`src/rtl/pulse_monitor_pkg.sv`:
```
// Shared types and default constants for the pulse monitor.
//   state_e      : monitor FSM states
//   *_DEF        : default PERIOD / CBITS / LOCK_CNT parameter values
//   sat_inc8     : 8-bit saturating increment used by the fault counter
package pulse_monitor_pkg;

  typedef enum logic [1:0] {
    ST_IDLE    = 2'd0,
    ST_ACQUIRE = 2'd1,
    ST_LOCKED  = 2'd2
  } state_e;

  localparam int unsigned PERIOD_DEF   = 22501;
  localparam int unsigned CBITS_DEF    = 15;
  localparam int unsigned LOCK_CNT_DEF = 4;

  function automatic logic [7:0] sat_inc8(input logic [7:0] v);
    return (v == 8'hFF) ? v : v + 8'd1;
  endfunction

endpackage

```
`src/rtl/pulse_gap_counter.sv`:
```
// Gap counter between pulse events.
//   clk, rst   : clock, async active-high reset
//   clear      : re-anchor (cnt -> 0) on a pulse event, else increment/saturate
//   gap_short  : measured gap (cnt+1) would be below PERIOD
//   gap_exact  : measured gap (cnt+1) equals PERIOD
//   at_period  : cnt == PERIOD (pulse is overdue)
module pulse_gap_counter
  import pulse_monitor_pkg::*;
#(
  parameter int unsigned PERIOD = PERIOD_DEF,
  parameter int unsigned CBITS  = CBITS_DEF
) (
  input  logic clk,
  input  logic rst,
  input  logic clear,
  output logic gap_short,
  output logic gap_exact,
  output logic at_period
);

  localparam logic [CBITS-1:0] PER_C   = CBITS'(PERIOD);
  localparam logic [CBITS-1:0] PERM1_C = CBITS'(PERIOD - 1);
  localparam logic [CBITS-1:0] ONE_C   = CBITS'(1);
  localparam logic [CBITS-1:0] MAX_C   = '1;

  logic [CBITS-1:0] cnt_q, cnt_d;

  always_comb begin
    cnt_d = cnt_q;
    if (clear)               cnt_d = '0;
    else if (cnt_q != MAX_C) cnt_d = cnt_q + ONE_C;
  end

  always_ff @(posedge clk or posedge rst) begin
    if (rst) cnt_q <= '0;
    else     cnt_q <= cnt_d;
  end

  assign gap_short = (cnt_q < PERM1_C);
  assign gap_exact = (cnt_q == PERM1_C);
  assign at_period = (cnt_q == PER_C);

endmodule

```
`src/rtl/pulse_monitor.sv`:
```
// Periodic pulse monitor: locks onto a pulse stream of period PERIOD and
// flags early, late and over-wide pulses.
//   clk, rst  : clock, async active-high reset
//   sig       : monitored pulse stream (nominally one cycle high)
//   clr       : synchronous clear of err and fault_cnt
//   locked    : high while locked onto the stream
//   err       : sticky, any fault seen while locked
//   early     : one-cycle, pulse before PERIOD
//   late      : one-cycle, pulse missing at PERIOD
//   wide      : one-cycle, sig high on two consecutive edges
//   fault_cnt : saturating count of edges carrying early/late/wide
module pulse_monitor
  import pulse_monitor_pkg::*;
#(
  parameter int unsigned PERIOD   = PERIOD_DEF,
  parameter int unsigned CBITS    = CBITS_DEF,
  parameter int unsigned LOCK_CNT = LOCK_CNT_DEF
) (
  input  logic       clk,
  input  logic       rst,
  input  logic       sig,
  input  logic       clr,
  output logic       locked,
  output logic       err,
  output logic       early,
  output logic       late,
  output logic       wide,
  output logic [7:0] fault_cnt
);

  localparam int unsigned     GBITS  = $clog2(LOCK_CNT + 1);
  localparam logic [GBITS-1:0] LOCK_C = GBITS'(LOCK_CNT);
  localparam logic [GBITS-1:0] GONE_C = GBITS'(1);

  state_e           state_q, state_d;
  logic [GBITS-1:0] good_q, good_d;
  logic             sig_q;
  logic             locked_q, locked_d;
  logic             err_q, err_d;
  logic             early_q, early_d;
  logic             late_q, late_d;
  logic             wide_q, wide_d;
  logic [7:0]       fault_q, fault_d;

  logic pulse_ev, wide_ev, any_ev;
  logic gap_short, gap_exact, at_period;

  assign pulse_ev = sig & ~sig_q;
  assign wide_ev  = sig & sig_q;

  pulse_gap_counter #(
    .PERIOD(PERIOD),
    .CBITS (CBITS)
  ) u_gap (
    .clk      (clk),
    .rst      (rst),
    .clear    (pulse_ev),
    .gap_short(gap_short),
    .gap_exact(gap_exact),
    .at_period(at_period)
  );

  always_comb begin
    state_d = state_q;
    good_d  = good_q;
    early_d = 1'b0;
    late_d  = 1'b0;
    wide_d  = 1'b0;
    case (state_q)
      ST_IDLE: begin
        if (pulse_ev) begin
          state_d = ST_ACQUIRE;
          good_d  = '0;
        end
      end
      ST_ACQUIRE, ST_LOCKED: begin
        if (pulse_ev) begin
          if (gap_short) begin
            early_d = 1'b1;
            good_d  = '0;
            state_d = ST_ACQUIRE;
          end else if (gap_exact) begin
            good_d = (good_q == LOCK_C) ? good_q : good_q + GONE_C;
            if (good_d == LOCK_C) state_d = ST_LOCKED;
          end else begin
            // Gap of PERIOD+1: overdue, but the pulse still serves as a fresh anchor.
            late_d  = 1'b1;
            good_d  = '0;
            state_d = ST_ACQUIRE;
          end
        end else if (at_period) begin
          late_d  = 1'b1;
          good_d  = '0;
          state_d = ST_IDLE;
        end
        if (wide_ev) begin
          wide_d = 1'b1;
          good_d = '0;
        end
      end
      default: begin
        state_d = ST_IDLE;
        good_d  = '0;
      end
    endcase
  end

  assign any_ev   = early_d | late_d | wide_d;
  assign locked_d = (state_d == ST_LOCKED);

  // Clear first, then let a same-edge event override it.
  always_comb begin
    err_d   = err_q;
    fault_d = fault_q;
    if (clr) begin
      err_d   = 1'b0;
      fault_d = '0;
    end
    if (any_ev) fault_d = sat_inc8(fault_d);
    if (any_ev && (state_q == ST_LOCKED)) err_d = 1'b1;
  end

  always_ff @(posedge clk or posedge rst) begin
    if (rst) begin
      state_q  <= ST_IDLE;
      good_q   <= '0;
      sig_q    <= 1'b0;
      locked_q <= 1'b0;
      err_q    <= 1'b0;
      early_q  <= 1'b0;
      late_q   <= 1'b0;
      wide_q   <= 1'b0;
      fault_q  <= '0;
    end else begin
      state_q  <= state_d;
      good_q   <= good_d;
      sig_q    <= sig;
      locked_q <= locked_d;
      err_q    <= err_d;
      early_q  <= early_d;
      late_q   <= late_d;
      wide_q   <= wide_d;
      fault_q  <= fault_d;
    end
  end

  assign locked    = locked_q;
  assign err       = err_q;
  assign early     = early_q;
  assign late      = late_q;
  assign wide      = wide_q;
  assign fault_cnt = fault_q;

endmodule

```
`config.mk`:
```
export PLATFORM = asap7
export DESIGN_NAME = pulse_monitor
export DESIGN_NICKNAME = d
export VERILOG_FILES = /design/src/rtl/pulse_monitor_pkg.sv /design/src/rtl/pulse_gap_counter.sv /design/src/rtl/pulse_monitor.sv
export SDC_FILE = /design/constraint.sdc
export NUM_CORES = 1
export LEC_CHECK = 0
export ABC_AREA = 0
export BUFFER_PORTS_ARGS = -buffer_cell BUFx2_ASAP7_75t_R
export CELL_PAD_IN_SITES_DETAIL_PLACEMENT = 0
export CELL_PAD_IN_SITES_GLOBAL_PLACEMENT = 1
export CORE_MARGIN = 2.5
export CORE_UTILIZATION = 50
export CORNER = BC
export CTS_BUF_LIST = BUFx4_ASAP7_75t_R
export CTS_CLUSTER_DIAMETER = 50
export DETAILED_ROUTE_END_ITERATION = 8
export GPL_TIMING_DRIVEN = 0
export HOLD_SLACK_MARGIN = 8.0
export PLACE_DENSITY_LB_ADDON = 0.15
export SYNTH_ARGS = -nofsm -noshare
export SYNTH_HDL_FRONTEND = slang
export SYNTH_SLANG_ARGS = --single-unit
```
`constraint.sdc`:
```
# times in ps, capacitances in fF
create_clock -name clk -period 270 [get_ports clk]
set_clock_uncertainty 10 [all_clocks]
set_input_delay 13.5 -clock clk [delete_from_list [all_inputs] [get_ports clk]]
set_output_delay 13.5 -clock clk [all_outputs]
set_load 3 [all_outputs]
```
Word-level counts from Yosys, hierarchy flattened

Cells that the tools add are included.

$add $sub $neg: 3
Order comparisons: 1
Equality and inequality tests: 11
Mux-type cells: 32
Bitwise operators: 5
Reduce and logical (&&, ||, !) cells: 6

Operators by type and width:

| cell                  | count |
|---|---|
| $eq 15x15->1 const B  | 2 |
| $mux 15               | 2 |
| $mux 8                | 3 |
| $mux 3                | 7 |
| $add 15x1->15 const B | 1 |
| $lt 15x15->1 const B  | 1 |
| $ne 15x15->1 const B  | 1 |
| $mux 1                | 12 |
| $mux 2                | 6 |
| $add 8x1->8 const B   | 1 |
| $eq 8x8->1 const B    | 1 |
| $eq 3x3->1 const B    | 2 |
| $pmux 3 s2            | 1 |
| $eq 2x2->1 const B    | 2 |
| $ne 4x4->1 const B    | 1 |
| $pmux 2 s2            | 1 |
| $reduce_bool 2->1     | 2 |
| $add 3x1->3 const B   | 1 |
| $and 1x1->1           | 2 |
| $eq 2x1->1 const B    | 1 |
| $logic_not 2->1       | 1 |
| $ne 2x2->1 const B    | 1 |
| $or 1x1->1            | 2 |
| $reduce_and 2->1      | 1 |
| other kinds (3)       | 3 |

Register bits: 34
Bits of input ports: 4
Output and inout port bits: 13

Logic depth before layout (Yosys ltp)

Gate-level depths: netlist of run 1.

Depth after elaboration: 9
Mapped depth: 8

By module

From an unflattened synthesis of run 1, not the netlist that was laid out.

Cells, all modules: 207
Area, all modules: 28.781 µm²

By module, submodules not included:

| module            | instances | cells an instance | area each (µm²) |
|---|---|---|---|
| pulse_monitor     | 1         | 122               | 16.388 |
| pulse_gap_counter | 1         | 85                | 12.393 |

Least setup slack after synthesis of run 1

Ideal clock, no wire load.

Path type: reg2reg
Start point: reg u_gap.cnt_q[3]
End point: reg u_gap.cnt_q[9]
Setup time: 14.6 ps
Arrival time: 228.6 ps
Required time: 245.4 ps
Setup slack: 16.9 ps
Stages on the path, launching flop included: 7
Period minus slack after synthesis: 253.1 ps
Path through: DFFASRHQNx1 OR5x1 OR5x2 OAI21x1 OR5x1 XOR2x2 AND2x4

Cells in the longest elaborated chain, start to end: 3
Elaborated cells on any way between the ends: 5
Those cells by class: add/sub: 1; eq/ne: 1; mux: 2; reduce/logical: 1

Ends and longest elaborated chain:

| what                   | RTL line                | RTL |
|---|---|---|
| from (decl)            | pulse_gap_counter.sv:26 | `logic [CBITS-1:0] cnt_q, cnt_d;` |
| from (signal assigned) | pulse_gap_counter.sv:36 | `else cnt_q <= cnt_d;` |
| $add 15x1->15          | pulse_gap_counter.sv:31 | `else if (cnt_q != MAX_C) cnt_d = cnt_q + ONE_C;` |
| $mux 15                | pulse_gap_counter.sv:31 |  |
| $mux 15                | pulse_gap_counter.sv:30 | `if (clear) cnt_d = '0;` |

Parallel ways exist; a longest one is shown, timed or not. The select of a mux whose other input is x is not followed.
A chain may end at the register's enable or synchronous reset.

Worst setup path in the final report of run 1

Start point: reg u_gap.cnt_q[0]
End point: reg u_gap.cnt_q[9]

Same word-level chain as after synthesis.

==> key figures, run 1 <==
Routing
  – ANT nets after route: 0
  – DRT Pass-1 Iters: 2
  – 1st-iter DRT viols: 118
  – DR WL/cell: between 1.5 and 2 um
  – DRC: 0
  – WL M4: 43 um
  – M3 wire len: about 230 um
  – DR vias: just under 2000
  – Wl on M2: about 200 um
  – Vias per inst: 6.38
  – Routed wire length: 490 um

Timing
  – Fmax: about 3.8 GHz
  – Fin. max-slew vios: 0
  – Setup TNS Final: 0 ps
  – Fin. Hold Viols: 0
  – Crit path time final: 262 ps
  – Unrepaired setup endpoints after global routing: false
  – Final cycle utilization of the critical path: 96.9%
  – Final setup vio count: 0
  – Worst Tran Pin Value: 206 ps
  – Final worst-path setup slack: about 8.4 ps
  – Worst relative slew slack: 35.7%

Worst setup path
  – Crit path capture type: register
  – Reg2Reg Setup Slack: 8 ps
  – Cell mode on critical path: OR5x1
  – WP data arrival: 280 ps
  – Max stage delay on crit path: 49 ps
  – CP Class: register to register
  – Worst path slowest cell: OR5x2
  – CP max FO: 10
  – Crit path cell chain: BUFx6f -> OR5x1 -> OR5x2 -> OAI21x1 -> OR5x1 -> XOR2x2 -> AND2x4
  – R2R cell count: 7
  – Crit path required time: 288 ps
  – Worst r2r src: u_gap.cnt_q[0]
  – Critical path launch point type: register
  – Reg-to-Reg End: u_gap.cnt_q[9]

Cells and area
  – Nets: 262
  – # diodes: 0
  – Layout Cells excl Fill: 311
  – Area grow syn2layout: 20.1%
  – Proportion of layout cells with a drive suffix above 1: 28.2%

Clock network
  – Worst-skew pair later-pin latency: ~41 ps
  – Reg clk slew, reported paths: 16 ps
  – # clock sinks: 33
  – H-Tree Depth: 2
  – TritonCTS Buffers: 5
  – TritonCTS clock tree: done
  – Clk root buf: BUFx4
  – CTS max path bufs: 2

Floorplan
  – Io pins: 17
  – Die area: 154 sq um
  – Initial Util: 53.5%
  – DIE HEIGHT: 12.4 um
  – Core ar.: 51.6 sq um
  – Die X: roughly 12 um
  – Rows: 26

Synthesis
  – Most frequent cell after synthesis: DFFASRHQNx1
  – Post-synthesis sequential area ratio: 45.4%
  – Gate Count Post-Synth: 193
  – Synth area leader: DFFASRHQNx1
  – Ys flop type: DFFASRHQNx1
  – Area of the mapped netlist: 27.6 sq um
  – Most common library cells after synthesis: DFFASRHQNx1, INVx1, OR3x1, AND3x1, AO21x1
  – Distinct cells, synth: 31
  – Flops & latches, synth: 33
  – Syn avg cell area: 0.143 sq um
  – Async SR Flop Fraction: 100%
  – Synth top area share: 45.4%
  – Main area contributors after synthesis: DFFASRHQNx1, OR3x1, INVx1
  – YS warnings: 1

Place
  – Dpl cells: 292
  – Placer Congestion: 0.550
  – Dpl ws: 6.30 ps
  – Number of buffers added on ports: 15
  – HPWL Detailed: 356 um

Power
  – PD cells: 10100 mW/mm^2
  – Max VDD drop: about 3.2 mV
  – Leakage Power: 16.2 nW

Global routing
  – Total grt overflow: 0
  – Vias in the first global route: 1713
  – Largest net degree at the start of global routing: 34
  – Global router's overall resource usage: 3.94%
  – First-pass GRT wire length: 805 um

Worst hold path
  – Hold Crit Class: input port to asynchronous set/reset pin

Status
  – Status: finished, final reports clean

Run
  – Max-cap violations: 0
[per-layer routing]
layer | vias to the layer above | share of wire, % | global-route usage (%)
M4 | 10 | 8.8 | 1.44
M3 | 103 | 47 | 7.38
M2 | 1098 | 42 | 9.49
M5 | 0 | 2.0 | 0.829
M6 | 0 | 0 | 0
M7 | - | 0 | 0
M1 | 773 | - | -
[placed cells by master (no fill, tap or decap), types with 2 or more instances in the layout]
master / n
XOR2x2: 4
BUFx4: 5
OA21x2: 9
BUFx6f: 3
AO22x1: 3
NAND2x1: 4
OR4x1: 6
AND5x1: 5
BUFx2: 25
DFFASRHQNx1: 33
BUFx3: 4
AOI21x1: 3
AO32x1: 3
OAI21x1: 9
AO21x1: 11
INVx2: 3
AND2x2: 9
AND3x1: 11
NOR3x1: 4
TIEHIx1: 33
OR3x1: 17
INVx1: 29
NOR2x1: 8
XNOR2x2: 3
OR2x2: 2
OR5x1: 5
[layout make-up]
class,count,area [sq um]
tie,33,1.44
fill,309,18.4
timing repair buffer,26,1.95
inverter,29,1.27
buffer,6,0.656
tap,52,1.52
multi-input combinational,124,13.1
clock buffer,5,0.510
clock inverter,3,0.175
sequential,33,12.5
[metrics by stage]
| stage | hold slack, ps | power (W) | area [sq um] | utilization (%) |
|---|---|---|---|---|
| floorplan | -6.47 | 0.000201 | 29.0 | - |
| global placement | 8.81 | 0.000210 | 31.6 | 61.3 |
| detailed placement | 8.88 | 0.000210 | 31.6 | 61.3 |
| CTS | 13.1 | 0.000322 | 32.8 | 63.6 |
| global route | 16.2 | 0.000346 | 33.1 | 64.3 |
| finish | 9.80 | 0.000334 | 33.1 | 64.3 |
[report_power, final]
| group | switching, W | internal (W) |
|---|---|---|
| clock | 0.0000637 | 0.0000479 |
| combinational | 0.0000406 | 0.0000440 |
| sequential | 0.0000104 | 0.000128 |
| total | 0.000115 | 0.000219 |
[cells by family after synthesis]
group,share of synthesized area (%)
other cells,0.159
simple gates,27.1
flops,45.4
xor+xnor,4.07
compound gates,16.3
buf+inv,6.98
[sequential cells by signal (all words and copies together), names as in the netlist]
signal	cells
late	1
wide	1
fault_cnt	8
good_q	3
sig_q	1
err	1
early	1
state_q	1
locked	1
u_gap.cnt_q	15
[worst max-delay path by stage]
stage,from,to,slack [ps]
2_1_floorplan,u_gap.cnt_q[3],u_gap.cnt_q[9],17
3_3_place_gp,u_gap.cnt_q[3],u_gap.cnt_q[9],7
3_5_place_dp,u_gap.cnt_q[3],u_gap.cnt_q[9],6
4_1_cts,u_gap.cnt_q[3],u_gap.cnt_q[9],4
5_1_grt,u_gap.cnt_q[2],u_gap.cnt_q[9],2
6_report,u_gap.cnt_q[0],u_gap.cnt_q[9],8
[repair_timing]
| action | 4_1_cts | 5_1_grt |
|---|---|---|
| hold buffers | 7 | 0 |
| setup buffers | 0 | 4 |
| endpoints found under the hold margin | 16 | 0 |
| gates resized for setup | 0 | 0 |
| endpoints found under the setup margin | 0 | 1 |
[worst max-delay path, delay by kind of cell, from the launching register on]
| family | cells | cell delay, ps |
|---|---|---|
| AO/OA/AOI/OAI | 1 | 25 |
| AND/OR/NAND/NOR | 4 | 124 |
| flip-flops | 1 | 43 |
| buffers and inverters | 1 | 18 |
| XOR/XNOR | 1 | 26 |
Power figures use the tool's default switching activity.
==> inputs of run 2 (changes only) <==
--- a/config.mk
+++ b/config.mk
@@ -8,4 +8,5 @@
 export ABC_AREA = 0
 export BUFFER_PORTS_ARGS = -buffer_cell BUFx2_ASAP7_75t_R
+export CAP_MARGIN = 40
 export CELL_PAD_IN_SITES_DETAIL_PLACEMENT = 0
 export CELL_PAD_IN_SITES_GLOBAL_PLACEMENT = 1
==> constraint.sdc (replaced) <==
# times in ps, capacitances in fF
create_clock -name clk -period 270 [get_ports clk]
set_clock_uncertainty 10 [all_clocks]
set_input_delay 27 -clock clk [delete_from_list [all_inputs] [get_ports clk]]
set_output_delay 27 -clock clk [all_outputs]
set_load 3 [all_outputs]
==> run 2 against run 1 <==
Effect of this change: combinational power hardly changed; critical path type unchanged; first-iteration DRC count is 11% lower; register-to-register slack worse by 2 ps; largest cell class unchanged; critical path depth stayed put; worst setup slack got worse by 2.0 ps; core utilization is 0.45 points higher; maximum frequency decreased by 0.78%; sequential cell count stayed put; final area grew 0.70%; non-clock buffer count increased by 1.
==> key figures, run 2 (synthesized netlist as in run 1, its figures left out) <==
Timing
  – Crit path time final: roughly 260 ps
  – Worst relative slew slack: 70.3%
  – Fin. max-slew vios: 0
  – Worst Tran Pin Value: 94.9 ps
  – Setup TNS Final: 0 ps
  – Fmax: approximately 3.8 GHz
  – Unrepaired setup endpoints after global routing: false
  – Fin. Hold Viols: 0
  – Final cycle utilization of the critical path: a little over nine tenths
  – Final setup vio count: 0

Global routing
  – Largest net degree at the start of global routing: 20
  – Global router's overall resource usage: 4.03%
  – Total grt overflow: 0
  – First-pass GRT wire length: 825 um
  – Vias in the first global route: roughly 1800

Routing
  – 1st-iter DRT viols: 105
  – DRC: 0
  – Routed wire length: 490 um
  – Vias per inst: roughly 6.3
  – DR vias: between 1500 and 2000
  – WL M4: 42 um
  – Wl on M2: 205 um
  – ANT nets after route: 0
  – M3 wire len: 232 um
  – DRT Pass-1 Iters: 3
  – DR WL/cell: between 1.5 and 2 um

Cells and area
  – # diodes: 0
  – Proportion of layout cells with a drive suffix above 1: 28.5%
  – FILL cells: slightly above 300
  – Layout Cells excl Fill: 312
  – Max reg flops: 15
  – Area grow syn2layout: 21.0%
  – Nets: between 200 and 300
  – Most frequent cells in the layout: DFFASRHQNx1, TIEHIx1, INVx1
  – Top reg by flops: u_gap.cnt_q

Worst setup path
  – WP data arrival: approximately 280 ps
  – Worst path slowest cell: OR5x2
  – Crit path capture type: register
  – Max stage delay on crit path: 49 ps
  – Reg2Reg Setup Slack: 6 ps
  – Critical path launch point type: register
  – CP max FO: 10
  – Crit path required time: ~290 ps
  – Cell mode on critical path: OR5x1
  – CP Class: register to register
  – Crit path cell chain: BUFx6f -> OR5x1 -> OR5x2 -> OAI21x1 -> OR5x1 -> XOR2x2 -> AND2x4

Place
  – Dpl cells: 293
  – Number of buffers added on ports: 15
  – Placer Congestion: 0.550
  – HPWL Detailed: between 300 and 400 um

Clock network
  – H-Tree Depth: 2
  – CTS max path bufs: 2
  – # clock sinks: 33
  – TritonCTS clock tree: done
  – Reg clk slew, reported paths: ~16 ps
  – Worst-skew pair later-pin latency: about 41 ps
  – TritonCTS Buffers: 5
  – Clk root buf: BUFx4
  – Post-CTS Resized: 0

Floorplan
  – Die X: between 10 and 15 um
  – DIE HEIGHT: 12.4 um
  – Die area: 154 sq um
  – Io pins: 17
  – Core ar.: 51.6 sq um
  – Initial Util: 53.5%
  – Rows: 26

Worst hold path
  – Hold Crit Class: input port to register

Status
  – Status: finished, final reports clean

Power
  – Clock share of power: 33.3%
  – Switching pwr: approximately 0.00011 W
  – Leakage Power: 16.4 nW
  – Sequential power share: between 40% and 50%
  – Combinational power share: 25.3%
  – Max VDD drop: 3.08 mV
  – Switching Share: 34.1%
  – Internal Power: 0.000221 W
  – PD cells: 10000 mW/mm^2

Run
  – Max-cap violations: 0
-- run 2: path summary, 6_finish.rpt --
kind / from / to / cells past startpoint
min in group asynchronous: rst / u_gap.cnt_q[9] / 4
max in group asynchronous: rst / late / 5
min: clr / fault_cnt[4] / 4
max: u_gap.cnt_q[0] / u_gap.cnt_q[9] / 7
max reg2reg: u_gap.cnt_q[0] / u_gap.cnt_q[9] / 7
min reg2reg: fault_cnt[7] / fault_cnt[7] / 1
-- run 2: per-stage QoR --
| stage | hold WS (ps) | power (W) | setup slack, ps | area, sq um | utilization (%) |
|---|---|---|---|---|---|
| 4_1_cts | 13.2 | 0.000324 | 3.82 | 33.0 | 64.0 |
| 2_1_floorplan | 7.03 | 0.000201 | 16.9 | 29.0 | - |
| 6_report | 14.3 | 0.000335 | 6.35 | 33.4 | 64.7 |
| 5_1_grt | 14.0 | 0.000347 | 0.930 | 33.4 | 64.7 |
| 3_3_place_gp | 22.3 | 0.000210 | 6.69 | 31.6 | 61.3 |
| 3_5_place_dp | 22.4 | 0.000212 | 6.10 | 31.8 | 61.7 |
-- run 2: critical path, delay by kind of cell, from the launching register on --
family / cells / cell delay, ps
AND/OR/NAND/NOR: 4 / 125
flip-flops: 1 / 43
XOR/XNOR: 1 / 27
AO/OA/AOI/OAI: 1 / 25
buffers and inverters: 1 / 19
-- run 2: area by class of cell --
| cell class | count | area, sq um | share of cell area (%) |
|---|---|---|---|
| tap | 52 | 1.52 | 4.55 |
| inverter | 29 | 1.27 | 3.80 |
| buffer | 6 | 0.656 | 1.97 |
| clock inverter | 3 | 0.175 | 0.524 |
| timing repair buffer | 27 | 2.19 | 6.56 |
| clock buffer | 5 | 0.510 | 1.53 |
| tie | 33 | 1.44 | 4.33 |
| sequential | 33 | 12.5 | 37.5 |
| multi-input combinational | 124 | 13.1 | 39.2 |
-- run 2: power groups by stage --
stage | Combinational [W] | Clock (W) | Sequential, W
after floorplan | 0.0000582 | 0 | 0.000143
after global placement | 0.0000654 | 0 | 0.000144
after detailed placement | 0.0000674 | 0 | 0.000144
after CTS | 0.0000700 | 0.000113 | 0.000141
after global routing | 0.0000893 | 0.000118 | 0.000139
final | 0.0000848 | 0.000112 | 0.000139
-- run 2: timing repair --
item                       in CTS  in global routing
hold endpoints to repair       20                  0
hold buffers                    7                  0
setup buffers                   0                  4
setup endpoints to repair       0                  1
-- run 2: per-layer routing --
layer,up-vias,global-route usage [%],share of wire [%]
M3,88,7.64,47
M1,775,-,-
M5,0,0.802,2.0
M2,1093,9.69,42
M4,8,1.44,8.6
M7,-,0,0
M6,0,0,0
==> inputs of run 3 (changes only) <==
Settings changed: RECOVER_POWER from default to 25.
==> run 3 against run 2 <==
Effect of this change: non-clock buffer count did not move; sequential cell count did not move; final area fell by 0.48%; sequential power barely moved; core utilization fell by 0.31 points; register-to-register slack barely moved; worst hold slack did not move; die area did not move; critical endpoint unchanged; largest power group unchanged.
==> key figures, run 3 (synthesized netlist as in run 1, its figures left out) <==
Status
  – Status: finished, final reports clean

Cells and area
  – Max reg flops: 15
  – Nets: between 200 and 300
  – Layout Cells excl Fill: about 310
  – Final core occ: 64.4%
  – Most frequent cells in the layout: DFFASRHQNx1, TIEHIx1, INVx1
  – Area grow syn2layout: 20.4%
  – Proportion of layout cells with a drive suffix above 1: 28.5%
  – Top reg by flops: u_gap.cnt_q
  – # diodes: 0

Timing
  – Fin. max-slew vios: 0
  – Final cycle utilization of the critical path: 97.6%
  – Crit path time final: 264 ps
  – Setup TNS Final: 0 ps
  – Worst relative slew slack: slightly above 70%
  – Final setup vio count: 0
  – Worst Tran Pin Value: ~90 ps
  – Fmax: 3.79 GHz
  – Fin. Hold Viols: 0
  – Hold slack: around 14 ps
  – Final worst-path setup slack: approximately 6.4 ps
  – Unrepaired setup endpoints after global routing: false

Routing
  – DR WL/cell: 1.57 um
  – DR vias: between 1500 and 2000
  – Vias per inst: 6.29
  – DRT Pass-1 Iters: 3
  – ANT nets after route: 0
  – DRC: 0
  – Routed wire length: 490 um
  – 1st-iter DRT viols: between 100 and 150

Clock network
  – CTS max path bufs: 2
  – TritonCTS Buffers: 5
  – Reg clk slew, reported paths: between 15 and 20 ps
  – Worst-skew pair later-pin latency: 41 ps
  – Clk root buf: BUFx4
  – Post-CTS Resized: 0
  – H-Tree Depth: 2
  – TritonCTS clock tree: done
  – # clock sinks: 33

Place
  – Dpl cells: between 200 and 300
  – Dpl ws: 6.10 ps
  – HPWL Detailed: 372 um
  – Placer Congestion: 0.550
  – Number of buffers added on ports: 15

Run
  – Max-cap violations: 0

Global routing
  – Total grt overflow: 0
  – Largest net degree at the start of global routing: 20
  – First-pass GRT wire length: slightly above 800 um
  – Global router's overall resource usage: 4.03%
  – Vias in the first global route: 1773

Worst setup path
  – Reg-to-Reg End: u_gap.cnt_q[9]
  – Crit path required time: roughly 290 ps
  – Crit path capture type: register
  – Reg2Reg Setup Slack: roughly 6.4 ps
  – R2R cell count: 7
  – CP Class: register to register
  – WP data arrival: 281 ps
  – Worst r2r src: u_gap.cnt_q[0]
  – CP max FO: 10
  – Critical path launch point type: register

Worst hold path
  – Worst hold start: clr
  – Hold depth: 4
  – Hold EP: fault_cnt[4]
  – Hold Crit Class: input port to register

Floorplan
  – Die area: 154 sq um
  – Core ar.: approximately 52 sq um
  – Die X: 12.4 um
  – DIE HEIGHT: roughly 12 um
  – Rows: 26
  – Io pins: 17
  – Initial Util: 53.5%

Power
  – PD cells: 10100 mW/mm^2
  – Max VDD drop: 3.08 mV
  – Leakage Power: about 16 nW
## run 3: cell count changes in the layout (fill, tap and decap cells not counted)
cell    previous run  this run
BUFx2             25        26
BUFx12             1         0
## run 3: stage by stage
stage,area (sq um),power (W)
floorplan,29.0,0.000201
global placement,31.6,0.000210
detailed placement,31.8,0.000212
CTS,33.0,0.000324
global route,33.2,0.000346
finish,33.2,0.000334
## run 3: how the worst max path moves through the flow
stage	slack [ps]	end	start	cells past startpoint
after floorplan	17	u_gap.cnt_q[9]	u_gap.cnt_q[3]	6
after global placement	7	u_gap.cnt_q[9]	u_gap.cnt_q[3]	6
after detailed placement	6	u_gap.cnt_q[9]	u_gap.cnt_q[3]	6
after CTS	4	u_gap.cnt_q[9]	u_gap.cnt_q[3]	6
after global routing	0.9	u_gap.cnt_q[9]	u_gap.cnt_q[0]	7
final	6	u_gap.cnt_q[9]	u_gap.cnt_q[0]	7
## run 3: timing repair
item,in CTS,in global routing
endpoints found under the hold margin,20,0
setup endpoints to repair,0,1
setup buffers,0,4
hold buffers,7,0
## run 3: layout make-up
| cell class | instances | area [sq um] |
|---|---|---|
| multi-input combinational | 124 | 13.1 |
| tap | 52 | 1.52 |
| clock inverter | 3 | 0.175 |
| sequential | 33 | 12.5 |
| fill | 306 | 18.4 |
| inverter | 29 | 1.27 |
| timing repair buffer | 27 | 2.03 |
| clock buffer | 5 | 0.510 |
| buffer | 6 | 0.656 |
| tie | 33 | 1.44 |
## run 3: report_power, final
part / switching, W / internal [W] / total [W] / leakage (nW)
Combinational: 0.0000395 / 0.0000442 / 0.0000837 / 12.3
Clock: 0.0000636 / 0.0000479 / 0.000112 / 0.478
Sequential: 0.0000112 / 0.000128 / 0.000139 / 3.43
## run 3: critical path, cell delays in order (launching register included)
cell	delay, ps
DFFASRHQNx1	43
BUFx6f	19
OR5x1	35
OR5x2	49
OAI21x1	25
OR5x1	28
XOR2x2	27
AND2x4	13
## run 3: per-layer routing
layer / track usage, % / vias up / part of all wire (%) / wire length (um)
M5: 0.802 / 0 / 2.0 / 10
M1: - / 775 / - / -
M2: 9.69 / 1093 / 42 / 205
M6: 0 / 0 / 0 / 0
M3: 7.64 / 88 / 47 / 232
M7: 0 / - / 0 / 0
M4: 1.44 / 8 / 8.6 / 42
